## src/rtl/multisim_push_pkg.sv

```systemverilog
// rtl/multisim_push_pkg.sv - shared state encoding and default parameters for the push FSM
package multisim_push_pkg;

    typedef enum logic [1:0] {
        IDLE    = 2'd0,
        PUSH    = 2'd1,
        BACKOFF = 2'd2
    } state_t;

    localparam int DEF_WIDTH       = 8;
    localparam int DEF_DEPTH       = 4;
    localparam int DEF_RETRY_DELAY = 3;

endpackage

```

## src/rtl/multisim_push_fifo.sv

```systemverilog
// rtl/multisim_push_fifo.sv - power-of-two word buffer with head-of-queue output
module multisim_push_fifo
    import multisim_push_pkg::*;
#(
    parameter int WIDTH = DEF_WIDTH,
    parameter int DEPTH = DEF_DEPTH,
    localparam int AW   = $clog2(DEPTH)
) (
    input  logic             clk,
    input  logic             rst,
    input  logic             wr,
    input  logic [WIDTH-1:0] wr_data,
    input  logic             rd,
    output logic             full,
    output logic             empty,
    output logic [WIDTH-1:0] head,
    output logic [AW:0]      count
);

    logic [WIDTH-1:0] mem_q [DEPTH];
    logic [AW-1:0]    wr_ptr_q;
    logic [AW-1:0]    rd_ptr_q;
    logic [AW:0]      count_q;
    logic             wr_ok;
    logic             rd_ok;

    assign full  = (count_q == (AW+1)'(DEPTH));
    assign empty = (count_q == '0);
    assign wr_ok = wr & ~full;
    assign rd_ok = rd & ~empty;
    assign head  = mem_q[rd_ptr_q];
    assign count = count_q;

    // Storage is cleared on reset so the head reads as zero while reset is held.
    always_ff @(posedge clk or posedge rst) begin
        if (rst) begin
            for (int i = 0; i < DEPTH; i++) mem_q[i] <= '0;
            wr_ptr_q <= '0;
            rd_ptr_q <= '0;
            count_q  <= '0;
        end else begin
            if (wr_ok) begin
                mem_q[wr_ptr_q] <= wr_data;
                wr_ptr_q        <= wr_ptr_q + 1'b1;
            end
            if (rd_ok) rd_ptr_q <= rd_ptr_q + 1'b1;
            case ({wr_ok, rd_ok})
                2'b10:   count_q <= count_q + 1'b1;
                2'b01:   count_q <= count_q - 1'b1;
                default: count_q <= count_q;
            endcase
        end
    end

endmodule

```

## src/rtl/multisim_push_fsm.sv

```systemverilog
// rtl/multisim_push_fsm.sv - buffered push to a sink with retry backoff; MULTISIM_PUSH_STATS_EN adds counters
module multisim_push_fsm
    import multisim_push_pkg::*;
#(
    parameter int WIDTH       = DEF_WIDTH,
    parameter int DEPTH       = DEF_DEPTH,
    parameter int RETRY_DELAY = DEF_RETRY_DELAY
) (
    input  logic             clk,
    input  logic             rst,
    input  logic             enable,
    input  logic             data_vld,
    input  logic [WIDTH-1:0] data,
    output logic             data_rdy,
    output logic             push_vld,
    output logic [WIDTH-1:0] push_data,
`ifdef MULTISIM_PUSH_STATS_EN
    output logic [15:0]      push_count,
    output logic [15:0]      retry_count,
`endif
    input  logic             push_ack
);

    localparam int AW   = $clog2(DEPTH);
    localparam int CW   = (RETRY_DELAY > 2) ? $clog2(RETRY_DELAY) : 1;
    localparam int LOAD = (RETRY_DELAY > 0) ? RETRY_DELAY - 1 : 0;

    state_t          state_q, state_d;
    logic [CW-1:0]   cnt_q, cnt_d;
    logic            full, empty, wr, rd;
    logic [AW:0]     count;

    // rst gates data_rdy so nothing is offered upstream while reset is held.
    assign data_rdy = enable & ~full & ~rst;
    assign wr       = data_vld & data_rdy;

    multisim_push_fifo #(.WIDTH(WIDTH), .DEPTH(DEPTH)) u_fifo (
        .clk     (clk),
        .rst     (rst),
        .wr      (wr),
        .wr_data (data),
        .rd      (rd),
        .full    (full),
        .empty   (empty),
        .head    (push_data),
        .count   (count)
    );

    always_ff @(posedge clk or posedge rst) begin
        if (rst) begin
            state_q <= IDLE;
            cnt_q   <= '0;
        end else begin
            state_q <= state_d;
            cnt_q   <= cnt_d;
        end
    end

    always_comb begin
        state_d  = state_q;
        cnt_d    = cnt_q;
        rd       = 1'b0;
        push_vld = 1'b0;
        case (state_q)
            IDLE: begin
                if (enable && !empty) state_d = PUSH;
            end
            PUSH: begin
                push_vld = 1'b1;
                if (push_ack) begin
                    rd = 1'b1;
                    // A word written on the popping edge counts as remaining.
                    if (enable && ((count > (AW+1)'(1)) || wr)) state_d = PUSH;
                    else                                         state_d = IDLE;
                end else if (RETRY_DELAY == 0) begin
                    state_d = PUSH;
                end else begin
                    state_d = BACKOFF;
                    cnt_d   = CW'(LOAD);
                end
            end
            BACKOFF: begin
                if (cnt_q == '0) state_d = PUSH;
                else             cnt_d   = cnt_q - 1'b1;
            end
            default: state_d = IDLE;
        endcase
    end

`ifdef MULTISIM_PUSH_STATS_EN
    logic [15:0] push_cnt_q, retry_cnt_q;

    always_ff @(posedge clk or posedge rst) begin
        if (rst) begin
            push_cnt_q  <= '0;
            retry_cnt_q <= '0;
        end else begin
            if (push_vld && push_ack && push_cnt_q != 16'hFFFF)
                push_cnt_q <= push_cnt_q + 16'd1;
            if (push_vld && !push_ack && retry_cnt_q != 16'hFFFF)
                retry_cnt_q <= retry_cnt_q + 16'd1;
        end
    end

    assign push_count  = push_cnt_q;
    assign retry_count = retry_cnt_q;
`endif

endmodule

```

## config.mk

```make
export PLATFORM = asap7
export DESIGN_NAME = multisim_push_fsm
export DESIGN_NICKNAME = d
export VERILOG_FILES = /design/src/rtl/multisim_push_pkg.sv /design/src/rtl/multisim_push_fifo.sv /design/src/rtl/multisim_push_fsm.sv
export SDC_FILE = /design/constraint.sdc
export NUM_CORES = 1
export LEC_CHECK = 0
export BUFFER_PORTS_ARGS = -buffer_cell BUFx2_ASAP7_75t_R
export CORE_MARGIN = 1.5
export CORE_UTILIZATION = 40
export CORNER = TC
export CTS_CLUSTER_SIZE = 16
export DETAILED_ROUTE_END_ITERATION = 6
export GPL_TIMING_DRIVEN = 0
export HOLD_SLACK_MARGIN = 10.0
export SLEW_MARGIN = 5
export SYNTH_ARGS = -nofsm -noshare
export SYNTH_HDL_FRONTEND = slang
export SYNTH_SLANG_ARGS = --single-unit
```

## constraint.sdc

```tcl
# times in ps, capacitances in fF
create_clock -name clk -period 250 [get_ports clk]
set_clock_uncertainty 5 [all_clocks]
set_input_delay 0 -clock clk [delete_from_list [all_inputs] [get_ports clk]]
set_output_delay 0 -clock clk [all_outputs]
set_load 5 [all_outputs]
```

# After elaboration in Yosys (flattened, before gate mapping)
# Index checks and enable logic that the tools add are counted.
# classes
add_sub_neg,5
magnitude_cmp,4
eq_ne,9
muxes,18
bitwise_logic,10
n_reduce_logical,12
# op_table
operator,n
bitwise mux 32 bit,1
2-to-1 mux 8 bit,3
binary-select mux 8 bit (select 2 bit),1
demux 8 bit (select 2 bit),1
2-to-1 mux 2 bit,5
"!= test 2 bit, second input constant",4
"greater-or-equal comparator 3 bit, second input constant",2
inverter 2 -> 3 bit,2
case mux 2 bit (3 select lines),1
case mux 3 bit (2 select lines),1
bitwise AND 1 bit,5
"adder 2 x 1 -> 2 bit, second input constant",2
"equality test 2 x 1 -> 1 bit, second input constant",2
"equality test 2 bit, second input constant",2
logical NOT 2 bit,2
2-to-1 mux 1 bit,4
case mux 2 bit (2 select lines),1
nonzero test 2 bit,2
"adder 3 x 1 -> 3 bit, second input constant",1
"equality test 3 bit, second input constant",1
"greater-than comparator 3 x 1 -> 1 bit, second input constant",1
logical AND 1 bit,3
logical NOT 3 bit,1
"< comparator 3 x 1 -> 1 bit, second input constant",1
other kinds (7),9
# word_totals
reg_bits,43
in_bits,13
output_inout_bits,10
wordCells,67

# Longest topological paths before layout
# Gate-level depths: netlist of the first run.
# logic_depth
ltp_word,10
depth_mapped,7
ltp_nobuf,6

# Modules after synthesis
# From an unflattened synthesis of the first run, not the netlist that was laid out.
# unflattened
cells_unflattened,242
hier_area_um2,34.540
# by_module_without_submodules
mod,n_inst,cells_per_inst,area_per_inst_um2,seq_area_each_um2
multisim_push_fifo,1,213,30.880,14.784
multisim_push_fsm,1,29,3.660,1.516

# Worst setup path before layout of the first run
# No wires, ideal clock.
# synth_timing
path_type,in2reg
from,input port rst
to,"register u_fifo.count_q[1], in the netlist u_fifo.count[1]"
setup_time_ps,8.7
t_arrival_ps,266.0
t_required_ps,236.3
slack_ps,-29.8
stages,5
path_buffers,0
path_cell_list,INVx1 > AND3x1 > AND3x1 > AO21x1 > XNOR2x2
# synth_via
elab_chain_len,6
word_cells_on_any_way,8
classes_between,eq/ne: 2; mux: 1; bitwise: 4; reduce/logical: 1
# synth_rtl
element,line_no,rtl
from (decl),multisim_push_fsm.sv:10,"input logic rst,"
inverter 1 bit (*),multisim_push_fsm.sv:34,assign data_rdy = enable & ~full & ~rst;
bitwise AND 1 bit (*),multisim_push_fsm.sv:34,
bitwise AND 1 bit (*),multisim_push_fsm.sv:35,assign wr = data_vld & data_rdy;
bitwise AND 1 bit (*),multisim_push_fifo.sv:29,assign wr_ok = wr & ~full;
equality test 2 x 1 -> 1 bit or equality test 2 bit (tied branches),multisim_push_fifo.sv:47,"case ({wr_ok, rd_ok})"
case mux 3 bit (2 select lines) or nonzero test 2 bit (tied branches),-,
to (signal assigned),multisim_push_fifo.sv:48,2'b10: count_q <= count_q + 1'b1;
to (signal assigned),multisim_push_fifo.sv:49,2'b01: count_q <= count_q - 1'b1;
to (signal assigned),multisim_push_fifo.sv:50,default: count_q <= count_q;
to (decl),multisim_push_fifo.sv:23,logic [AW:0] count_q;
# Mark *: on every way between the ends. The rest lies on a longest branch, timed or not.
# A chain may end at the register's enable or synchronous reset.

# Worst setup path in the final report of the first run
# layout_timing
from,"register u_fifo.count_q[1], in the netlist u_fifo.count[1]"
to,register u_fifo.mem_q[20] in the netlist's numbering
# layout_via
elab_chain_len,6
# layout_rtl
element,line_no,rtl
equality test 3 bit (*),multisim_push_fifo.sv:27,assign full = (count_q == (AW+1)'(DEPTH));
inverter 1 bit (*),"multisim_push_fifo.sv:29, multisim_push_fsm.sv:34",
bitwise AND 1 bit (2 in series),multisim_push_fsm.sv:34,
bitwise AND 1 bit,multisim_push_fsm.sv:35,
bitwise AND 1 bit (*),multisim_push_fifo.sv:29,
"to (signal, indexed assignment)",multisim_push_fifo.sv:43,mem_q[wr_ptr_q] <= wr_data;
to (decl),multisim_push_fifo.sv:20,logic [WIDTH-1:0] mem_q [DEPTH];
# Marked as above.

==> out/summary.log, run 1 <==
qor: critical_path.r2r_start u_fifo.count[1]
qor: timing.rsz0062_at_grt true
qor: clock_tree.cts_made_buffers 5
qor: critical_path.worst_setup_path_end_kind register
qor: clock_tree.ctsHtreeMaxLevel 2
qor: global_routing.grt_pass1_wl 1.16 mm
qor: finish.antenna_cells 0
qor: clock_tree.cts-root-buf BUFx2_ASAP7_75t_R
qor: critical_path.arrival 306 ps
qor: critical_path.critical_path.reg2reg.endpoint u_fifo.mem_q[20]
qor: clock_tree.worstSkewPairLatency 55 ps
qor: timing.maxClockFrequency 3660 MHz
qor: timing.fin_crit_sh 109%
qor: min_path.startpoint_of_the_worst_hold_path data[1]
qor: critical_path.ff2ff_path_depth 7
qor: synth.yosys_register_bits 43
qor: timing.tightestPinTransition 190 ps
qor: pwr.total_leakage_power 41.7 nW
qor: floorplan.die_width 12.3 µm
qor: run_status.status finished with violations
qor: synth.yosysUniqueCellTypes 23
qor: pwr.ir_worst_vdd 8.05 mV
qor: critical_path.cp_num_buf_inv 2
qor: pwr.p_int 0.810 mW
qor: finish.layout-area-overhead-vs-synth 41.2%
qor: critical_path.criticalPathCategory reg2reg
qor: placed_design.detailedPlace.worstSlack -45.5 ps
qor: job.maxCapViolCount 0
qor: critical_path.critical_path.most_common_cell BUFx6f_ASAP7_75t_R
qor: drt.wl 699 µm
qor: placed_design.place_congestion 0.510
qor: pwr.power_switching 0.479 mW
qor: global_routing.grt_usage 5.95%
qor: global_routing.grt_pass1_vias 2,425
qor: pwr.power_switching_share 37.2%
qor: placed_design.post-dp-hpwl 437 µm
qor: drt.vias 2,492
qor: run_status.violations setup timing
qor: floorplan.die_ar 151 µm²
qor: drt.routed_via_density 5.65
qor: synth.synth.avg_cell_area 0.145 µm²
qor: drt.route.detailed.drc 0
qor: finish.nets 387
qor: pwr.fin_total_pwr 1.29 mW
qor: critical_path.r2r_setup_slk -23 ps
qor: clock_tree.clockBufferDepth 2
qor: pwr.clockPowerShare 8.4%
qor: synth.synthesis.area 34.5 µm²
qor: min_path.worst_hold_path_type in2reg
qor: finish.final_cell_mix BUFx2_ASAP7_75t_R, DFFASRHQNx1_ASAP7_75t_R, TIEHIx1_ASAP7_75t_R, OA21x2_ASAP7_75t_R, INVx1_ASAP7_75t_R
qor: drt.drt.antenna.violating_nets 0
qor: pwr.comb_power_share 56.4%
qor: clock_tree.numClockSinks 43
qor: placed_design.numPortBuffers 22
qor: min_path.hold_end u_fifo.mem_q[1]
qor: timing.setup_violations 42
qor: floorplan.core_area 82.3 µm²
qor: pwr.seq_power_share 35.1%
qor: timing.hold_viol_final 0
qor: critical_path.critPathLaunchType register
qor: timing.slew_violations 0
qor: timing.final.setup.tns -686 ps
qor: floorplan.start_util 42.0%
qor: critical_path.worstPathMaxFanout 5
qor: floorplan.row_count 33
qor: global_routing.maximum_number_of_pins_on_one_net_before_global_route_repair 45
qor: critical_path.cp_slowest_stage_delay 73 ps
qor: drt.drt_first_pass_iters 4
qor: critical_path.critical-path-slowest-cell DFFASRHQNx1_ASAP7_75t_R
qor: finish.drive_gt1_share 50.4%
qor: synth.syn-instance-count 238
qor: synth.share_of_the_yosys_chip_area_belonging_to_registers 47.2%
qor: finish.final_common_cell BUFx2_ASAP7_75t_R
qor: pwr.p_per_area 26,400 nW/µm²
qor: clock_tree.clock_tree_from_tritoncts built
qor: drt.dr.first_iter.drc_count 28
qor: critical_path.crit_chain AND2x4 > AO211x2 > OR4x1 > BUFx6f > BUFx6f > NAND2x1 > OA21x2
qor: floorplan.dieHeight 12.3 µm
qor: critical_path.cp.required 283 ps
qor: timing.max_slew_margin 40.6%
qor: min_path.min_path_cells 5
qor: drt.routed_wire_length_per_instance 1.59 µm
qor: critical_path.timing.critical_path.max_delay_family simple AND/OR/NAND/NOR gates
qor: floorplan.io-pin-count 23
qor: synth.synth_warnings 1
qor: timing.postLayoutSetupSlackWorst -23.0 ps
qor: clock_tree.worst_setup_hold_path_clk_slew 40 ps
qor: global_routing.grt_overflow 0
qor: timing.post_layout_minimum_cycle_time 273 ps
==> kinds of logic (layout without fill, tap and decap cells) <==
group | after synthesis | count (layout) | synth area share (%)
simple gates | 75 | 75 | 19.6
buf+inv | 44 | 139 | 9.79
other cells | 1 | 43 | 0.127
xor+xnor | 7 | 7 | 3.25
flops | 43 | 43 | 47.2
compound gates | 68 | 68 | 20.1
==> stage by stage <==
| stage | instances | area [µm²] | hold WS (ps) | util, % |
|---|---|---|---|---|
| finish | 441 | 48.8 | 12.0 | 59.3 |
| global route | 441 | 48.8 | 10.1 | 59.3 |
| CTS | 439 | 47.8 | 10.1 | 58.1 |
| detailed placement | 368 | 40.0 | 27.3 | 48.7 |
| global placement | 368 | 40.0 | 27.2 | 48.7 |
| floorplan | 280 | 36.5 | 5.49 | - |
==> worst max path at each step <==
| stage | from | end | slack, ps | depth (start not counted) |
|---|---|---|---|---|
| 3_3_place_gp | u_fifo.count[1] | u_fifo.mem_q[25] | -45 | 7 |
| 4_1_cts | u_fifo.count[1] | u_fifo.mem_q[0] | -22 | 7 |
| 2_1_floorplan | u_fifo.count[1] | u_fifo.mem_q[8] | -29 | 7 |
| 6_report | u_fifo.count[1] | u_fifo.mem_q[20] | -23 | 7 |
| 3_5_place_dp | u_fifo.count[1] | u_fifo.mem_q[16] | -46 | 7 |
| 5_1_grt | u_fifo.count[1] | u_fifo.mem_q[25] | -26 | 7 |
==> Yosys cell counts (all sizes together) <==
library cell / count / share of area, %
OR5: 1 / 0.34
AO21: 21 / 5.3
INV: 31 / 4.0
AND2: 3 / 0.93
AOI21: 2 / 0.68
TIEHI: 1 / 0.13
OR3: 4 / 1.0
XNOR2: 6 / 2.8
AO211: 1 / 0.68
OA211: 9 / 3.0
NAND2: 45 / 12
DFFASRHQN: 43 / 47
NOR2: 9 / 2.3
AND3: 9 / 2.3
OA21: 35 / 10
BUF: 13 / 5.8
OR4: 4 / 1.2
XOR2: 1 / 0.46
==> layout make-up <==
| type | instances | area (µm²) |
|---|---|---|
| fill | 450 | 33.5 |
| sequential | 43 | 16.3 |
| multi-input combinational | 150 | 16.1 |
| timing repair buffer | 87 | 7.95 |
| buffer | 13 | 2.48 |
| tap | 66 | 1.92 |
| tie | 43 | 1.88 |
| inverter | 31 | 1.43 |
| clock buffer | 8 | 0.714 |
==> worst reg2reg max path, stage delays in order, from the launching register on <==
cell and delay (ps):
DFFASRHQNx1_ASAP7_75t_R 73, AND2x4_ASAP7_75t_R 27, AO211x2_ASAP7_75t_R 29, OR4x1_ASAP7_75t_R 44
BUFx6f_ASAP7_75t_R 24, BUFx6f_ASAP7_75t_R 21, NAND2x1_ASAP7_75t_R 11, OA21x2_ASAP7_75t_R 23
==> metal layers <==
metal / global-route usage (%) / up-vias / wire length, µm
M7: 0 / - / 0
M6: 0 / 0 / 0
M5: 1.74 / 0 / 21
M4: 1.40 / 19 / 46
M3: 12.1 / 95 / 345
M2: 13.6 / 1379 / 286
M1: - / 999 / -
==> power by group through the flow <==
| stage | combinational, mW | clock [mW] | sequential (mW) |
|---|---|---|---|
| after global placement | 0.594 | 0 | 0.450 |
| after floorplan | 0.509 | 0 | 0.441 |
| after global routing | 0.759 | 0.116 | 0.460 |
| after CTS | 0.717 | 0.111 | 0.445 |
| final | 0.727 | 0.109 | 0.453 |
| after detailed placement | 0.597 | 0 | 0.451 |
==> flip-flops by register name (all words and copies together) (netlist names) <==
| register | count |
|---|---|
| cnt_q | 2 |
| u_fifo.rd_ptr_q | 2 |
| u_fifo.wr_ptr_q | 2 |
| u_fifo.mem_q | 32 |
| state_q | 2 |
| u_fifo.count | 3 |
==> what timing repair did <==
action | CTS | global route
endpoints found under the setup margin | 44 | 40
hold endpoints to repair | 84 | 3
hold buffers | 39 | 1
setup buffers | 23 | 1
pin swaps | 1 | 4
gates resized for setup | 43 | 15
cloned | 1 | 0
Power figures use the tool's default switching activity.
==> run 2: changes to the inputs <==
--- a/config.mk
+++ b/config.mk
@@ -11,7 +11,7 @@
 export CORNER = TC
 export CTS_CLUSTER_SIZE = 16
 export DETAILED_ROUTE_END_ITERATION = 6
-export GPL_TIMING_DRIVEN = 0
+export GPL_TIMING_DRIVEN = 1
 export HOLD_SLACK_MARGIN = 10.0
 export SLEW_MARGIN = 5
 export SYNTH_ARGS = -nofsm -noshare
==> constraint.sdc (replaced) <==
# times in ps, capacitances in fF
create_clock -name clk -period 250 [get_ports clk]
set_clock_uncertainty 5 [all_clocks]
set_input_delay 12.5 -clock clk [delete_from_list [all_inputs] [get_ports clk]]
set_output_delay 12.5 -clock clk [all_outputs]
set_load 5 [all_outputs]
==> out/summary.log, run 2 (synthesized netlist as in run 1, its figures left out) <==
qor: drt.dr.first_iter.drc_count 58 [+110%]
qor: finish.final_core_util 55.1% [-4.2 points]
qor: placed_design.post-dp-hpwl 418 µm [-4.4%]
qor: timing.rsz0062_at_grt true
qor: global_routing.grt_pass1_wl 1.10 mm [-5.2%]
qor: floorplan.start_util 42.0% [unchanged]
qor: clock_tree.clockBufferDepth 2 [unchanged]
qor: timing.max_slew_margin 59.3% [+19 points]
qor: finish.largest_register u_fifo.mem_q
qor: timing.fin_crit_sh 112% [+2.4 points]
qor: critical_path.cp.required 233 ps [-51 ps]
qor: floorplan.core_area 82.3 µm² [unchanged]
qor: floorplan.row_count 33 [unchanged]
qor: timing.maxClockFrequency 3580 MHz [-2.2%]
qor: drt.wl 671 µm [-4.0%]
qor: global_routing.grt_usage 5.53% [-0.42 points]
qor: critical_path.criticalPathCategory reg2out
qor: finish.number_of_flip_flops_in_the_largest_register 32 [unchanged]
qor: critical_path.critical-path-slowest-cell DFFASRHQNx1_ASAP7_75t_R
qor: finish.antenna_cells 0 [unchanged]
qor: placed_design.detailedPlace.worstSlack -3.78 ps [+41.7 ps]
qor: clock_tree.numClockSinks 43 [unchanged]
qor: drt.vias 2,498 [+0.24%]
qor: drt.routed_wire_length_per_instance 1.59 µm [about the same]
qor: placed_design.numPortBuffers 22 [unchanged]
qor: drt.routed_via_density 5.91 [+4.5%]
qor: critical_path.cp_slowest_stage_delay 73 ps [about the same]
qor: critical_path.cp_num_buf_inv 2 [unchanged]
qor: floorplan.io-pin-count 23 [unchanged]
qor: drt.m4WireLength 49 µm [+6.5%]
qor: finish.nets 369 [-4.7%]
qor: pwr.total_leakage_power 33.2 nW [-20%]
qor: timing.hold_viol_final 0 [unchanged]
qor: global_routing.maximum_number_of_pins_on_one_net_before_global_route_repair 44 [-2.2%]
qor: floorplan.die_ar 151 µm² [unchanged]
qor: finish.drive_gt1_share 47.9% [-2.5 points]
qor: critical_path.worst_setup_path_end_kind primary output
qor: clock_tree.clock_tree_from_tritoncts built
qor: pwr.ir_worst_vdd 7.62 mV [-5.3%]
qor: placed_design.placed_area 39.7 µm² [-0.91%]
qor: critical_path.arrival 262 ps [-45 ps]
qor: drt.dr_wl_m3 332 µm [-3.8%]
qor: finish.layout-area-overhead-vs-synth 31.2%
qor: critical_path.worstPathMaxFanout 20 [+15]
qor: run_status.violations setup timing
qor: drt.drt.antenna.violating_nets 0 [unchanged]
qor: job.maxCapViolCount 0 [unchanged]
qor: finish.filler_cells_inserted 463 [+2.9%]
qor: timing.post_layout_minimum_cycle_time 279 ps [+6.11 ps]
qor: drt.route.detailed.drc 0 [unchanged]
qor: finish.design_area 45.3 µm² [-7.1%]
qor: global_routing.grt_overflow 0 [unchanged]
qor: min_path.worst_hold_path_type in2reg
qor: timing.setup_violations 40 [-4.8%]
qor: clock_tree.cts-root-buf BUFx2_ASAP7_75t_R
qor: drt.drt_first_pass_iters 3 [-1]
qor: timing.tightestPinTransition 130 ps [-59.9 ps]
qor: finish.final_cell_mix BUFx2_ASAP7_75t_R, DFFASRHQNx1_ASAP7_75t_R, TIEHIx1_ASAP7_75t_R, OA21x2_ASAP7_75t_R, INVx1_ASAP7_75t_R
qor: critical_path.crit_chain BUFx6f > NAND2x1 > OA211x2 > AO21x1 > BUFx3
qor: floorplan.dieHeight 12.3 µm [unchanged]
qor: timing.postLayoutSetupSlackWorst -29.1 ps [-6.11 ps]
qor: placed_design.place_congestion 0.517 [+1.3%]
qor: timing.slew_violations 0 [unchanged]
qor: pwr.p_per_area 27,400 nW/µm² [+3.6%]
qor: critical_path.critPathLaunchType register
qor: finish.area.sequential 16.3 µm² [unchanged]
qor: run_status.status finished with violations
qor: finish.multi_input_area 16.1 µm² [-0.27%]
qor: timing.final.setup.tns -619 ps [+67.4 ps]
qor: pwr.fin_total_pwr 1.24 mW [-3.7%]
qor: drt.m2Wirelength 270 µm [-5.6%]
qor: clock_tree.cts_made_buffers 5 [unchanged]
qor: floorplan.die_width 12.3 µm [unchanged]
qor: clock_tree.worstSkewPairLatency 55 ps [about the same]
qor: clock_tree.ctsHtreeMaxLevel 2 [unchanged]
qor: global_routing.grt_pass1_vias 2,383 [-1.7%]
qor: finish.final_common_cell BUFx2_ASAP7_75t_R
qor: critical_path.timing.critical_path.max_delay_family flip-flops
qor: clock_tree.worst_setup_hold_path_clk_slew 39 ps [about the same]
run 2: changes by cell type in the layout (fill, tap and decap cells not counted), moves of 2 or more:
cell and delta:
BUFx6f_ASAP7_75t_R -11, BUFx12f_ASAP7_75t_R -7, BUFx3_ASAP7_75t_R +9, BUFx4f_ASAP7_75t_R -2
BUFx2_ASAP7_75t_R -7
run 2: routing by layer:
layer	vias to the layer above	track usage (%)	share of wire (%)
M5	0	1.36	2.8
M6	0	0	0
M2	1404	12.9	40
M7	-	0	0
M1	963	-	-
M3	112	11.1	49
M4	19	1.48	7.3
run 2: repair_timing:
| action | CTS | global route |
|---|---|---|
| setup endpoints to repair | 41 | 42 |
| setup buffers | 7 | 3 |
| hold endpoints to repair | 81 | 0 |
| hold buffers | 31 | 0 |
| pin swaps | 5 | 2 |
| cloned | 2 | 2 |
| resized for setup | 17 | 24 |
run 2: worst paths after layout:
path	from	to	slack [ps]	cells after the start
max	u_fifo.rd_ptr_q[0]	push_data[6]	-29	5
min	data_vld	u_fifo.wr_ptr_q[1]	11	4
max reg2reg	u_fifo.count[0]	u_fifo.mem_q[15]	-20	6
min reg2reg	u_fifo.mem_q[24]	u_fifo.mem_q[24]	61	2
max in group asynchronous	rst	u_fifo.mem_q[15]	193	4
min in group asynchronous	rst	u_fifo.wr_ptr_q[1]	12	4
run 2: report_power, final:
part	internal, mW	switching [mW]	total [mW]	leakage (nW)
Clock	0.0449	0.0636	0.108	0.784
Sequential	0.352	0.0985	0.451	8.05
Combinational	0.377	0.305	0.682	24.4
run 2: area by class of cell:
| type | instances | share of cell area (%) |
|---|---|---|
| flip-flops and latches | 43 | 36.0 |
| multi-input cells | 150 | 35.4 |
| repair buffers | 82 | 15.5 |
| well taps | 66 | 4.25 |
| tie cells | 43 | 4.15 |
| inverters | 31 | 3.12 |
| clock buffers | 8 | 1.58 |
run 2: metrics by stage:
step	hold slack, ps	std cells
after detailed placement	40.3	371
final	11.0	423
after CTS	11.0	418
after floorplan	18.0	280
after global placement	40.0	371
after global routing	9.85	423
run 2: tightest hold or removal path, cell delays in order:
cell and delay [ps]:
BUFx2_ASAP7_75t_R 15, BUFx2_ASAP7_75t_R 22, AND3x1_ASAP7_75t_R 18, XNOR2x2_ASAP7_75t_R 25
==> run 3: changes to the inputs <==
==> constraint.sdc (replaced) <==
# times in ps, capacitances in fF
create_clock -name clk -period 250 [get_ports clk]
set_clock_uncertainty 5 [all_clocks]
set_input_delay 12.5 -clock clk [delete_from_list [all_inputs] [get_ports clk]]
set_output_delay 12.5 -clock clk [all_outputs]
set_load 2 [all_outputs]
==> out/summary.log, run 3 (synthesized netlist as in run 1, its figures left out) <==
qor: timing.tightestPinTransition 133 ps [+2.99 ps]
qor: critical_path.critPathLaunchType register
qor: drt.drt.antenna.violating_nets 0 [unchanged]
qor: pwr.ir_worst_vdd 6.85 mV [-10%]
qor: floorplan.core_area 82.3 µm² [unchanged]
qor: pwr.total_leakage_power 32.5 nW [-2.2%]
qor: drt.drt_first_pass_iters 2 [-1]
qor: critical_path.cp.required 233 ps [about the same]
qor: timing.postLayoutSetupSlackWorst -24.7 ps [+4.42 ps]
qor: drt.route.detailed.drc 0 [unchanged]
qor: pwr.fin_total_pwr 1.17 mW [-5.8%]
qor: timing.hold_viol_final 0 [unchanged]
qor: placed_design.numPortBuffers 22 [unchanged]
qor: drt.vias 2,476 [-0.88%]
qor: timing.timing.hold.ws 17.9 ps [+6.96 ps]
qor: finish.layout-area-overhead-vs-synth 29.7%
qor: drt.topRoutingLayerUsed M5
qor: finish.final_core_util 54.5% [-0.62 points]
qor: finish.design_area 44.8 µm² [-1.1%]
qor: drt.routed_via_density 5.88 [-0.41%]
qor: critical_path.r2r_start u_fifo.count[1]
qor: critical_path.r2r_setup_slk -19 ps [about the same]
qor: finish.filler_cells_inserted 472 [+1.9%]
qor: timing.max_slew_margin 58.4% [-0.94 points]
qor: critical_path.ff2ff_path_depth 6 [unchanged]
qor: finish.antenna_cells 0 [unchanged]
qor: drt.m4WireLength 45 µm [-8.2%]
qor: critical_path.criticalPathCategory reg2out
qor: floorplan.die_width 12.3 µm [unchanged]
qor: floorplan.die_ar 151 µm² [unchanged]
qor: critical_path.worst_setup_path_end_kind primary output
qor: drt.dr.first_iter.drc_count 41 [-29%]
qor: floorplan.start_util 42.0% [unchanged]
qor: placed_design.placed_area 39.6 µm² [-0.22%]
qor: placed_design.detailedPlace.worstSlack -1.96 ps [+1.82 ps]
qor: drt.routed_wire_length_per_instance 1.58 µm [-0.27%]
qor: global_routing.grt_pass1_wl 1.11 mm [+1.3%]
qor: timing.fin_crit_sh 110% [-1.8 points]
qor: critical_path.setup.worst_path.end push_data[6]
qor: timing.post_layout_minimum_cycle_time 275 ps [-4.42 ps]
qor: critical_path.arrival 257 ps [-4 ps]
qor: clock_tree.clockBufferDepth 2 [unchanged]
qor: finish.drive_gt1_share 46.5% [-1.4 points]
qor: clock_tree.numClockSinks 43 [unchanged]
qor: pwr.p_per_area 26,100 nW/µm² [-4.7%]
qor: timing.rsz0062_at_grt true
qor: finish.final_cell_mix BUFx2_ASAP7_75t_R, DFFASRHQNx1_ASAP7_75t_R, TIEHIx1_ASAP7_75t_R, OA21x2_ASAP7_75t_R, INVx1_ASAP7_75t_R
qor: clock_tree.cts_made_buffers 5 [unchanged]
qor: run_status.violations setup timing
qor: finish.number_of_flip_flops_in_the_largest_register 32 [unchanged]
qor: timing.maxClockFrequency 3640 MHz [+1.6%]
qor: global_routing.grt_usage 5.59% [+0.063 points]
qor: global_routing.grt_overflow 0 [unchanged]
qor: clock_tree.ctsHtreeMaxLevel 2 [unchanged]
qor: floorplan.dieHeight 12.3 µm [unchanged]
qor: floorplan.io-pin-count 23 [unchanged]
qor: clock_tree.worst_setup_hold_path_clk_slew 44 ps [+5 ps]
qor: drt.dr_wl_m3 324 µm [-2.4%]
qor: job.maxCapViolCount 0 [unchanged]
qor: min_path.worst_hold_path_type in2reg
qor: finish.final_common_cell BUFx2_ASAP7_75t_R
qor: run_status.status finished with violations
qor: drt.m2Wirelength 276 µm [+2.2%]
qor: critical_path.worstPathMaxFanout 20 [unchanged]
qor: critical_path.setup.worst_path.start u_fifo.rd_ptr_q[0]
qor: timing.slew_violations 0 [unchanged]
qor: floorplan.row_count 33 [unchanged]
qor: finish.largest_register u_fifo.mem_q
qor: critical_path.critical_path.reg2reg.endpoint u_fifo.mem_q[14]
qor: finish.nets 367 [-0.54%]
qor: global_routing.grt_pass1_vias 2,352 [-1.3%]
qor: clock_tree.cts-root-buf BUFx2_ASAP7_75t_R
qor: clock_tree.clock_tree_from_tritoncts built
qor: clock_tree.worstSkewPairLatency 56 ps [about the same]
qor: global_routing.maximum_number_of_pins_on_one_net_before_global_route_repair 44 [unchanged]
qor: timing.setup_violations 40 [unchanged]
qor: drt.wl 666 µm [-0.75%]
qor: placed_design.post-dp-hpwl 412 µm [-1.3%]
qor: placed_design.place_congestion 0.511 [-1.1%]
[run 3: worst min-delay path by stage]
stage / start / endpoint / slack [ps] / cells past startpoint
final: data_vld / u_fifo.wr_ptr_q[0] / 18 / 5
after global routing: enable / state_q[0] / 16 / 5
after CTS: data_vld / u_fifo.wr_ptr_q[0] / 15 / 5
after detailed placement: data[3] / u_fifo.mem_q[19] / 40 / 2
after floorplan: data[1] / u_fifo.mem_q[1] / 18 / 1
after global placement: data[4] / u_fifo.mem_q[20] / 40 / 2
[run 3: critical path: stages (launching register included)]
cell	delay, ps
DFFASRHQNx1_ASAP7_75t_R	74
BUFx6f_ASAP7_75t_R	33
NAND2x1_ASAP7_75t_R	11
OA211x2_ASAP7_75t_R	35
AO21x1_ASAP7_75t_R	24
BUFx3_ASAP7_75t_R	20
[run 3: area by class of cell]
type                            instances  area (µm²)  share of cell area, %
Sequential cell                        43        16.3                   36.4
Multi-Input combinational cell        150        15.9                   35.4
Timing Repair Buffer                   80        6.77                   15.1
Tap cell                               66        1.92                   4.30
Tie cell                               43        1.88                   4.20
Inverter                               31        1.41                   3.16
Clock buffer                            5       0.365                  0.814
Clock inverter                          3       0.292                  0.651
[run 3: what timing repair did]
item,CTS,global route
setup buffers,6,1
pin swaps,3,2
hold buffers,33,0
endpoints found under the setup margin,40,40
gates cloned,3,0
gates resized for setup,6,28
endpoints found under the hold margin,83,0
[run 3: layer usage]
| metal | track usage, % | vias to the layer above |
|---|---|---|
| M1 | - | 959 |
| M2 | 13.1 | 1404 |
| M3 | 11.3 | 95 |
| M4 | 1.38 | 18 |
| M5 | 1.31 | 0 |
| M6 | 0 | 0 |
| M7 | 0 | - |
[run 3: metrics by stage]
stage | setup TNS [ps] | instances
6_report | -474 | 421
3_3_place_gp | 0 | 370
5_1_grt | -753 | 421
2_1_floorplan | -479 | 280
4_1_cts | -477 | 420
3_5_place_dp | -13.0 | 370
[run 3: where the power goes]
part	switching [mW]	leakage, nW	internal (mW)
logic	0.253	23.7	0.364
registers	0.0970	8.05	0.352
clock network	0.0756	0.699	0.0275
total	0.426	32.5	0.743
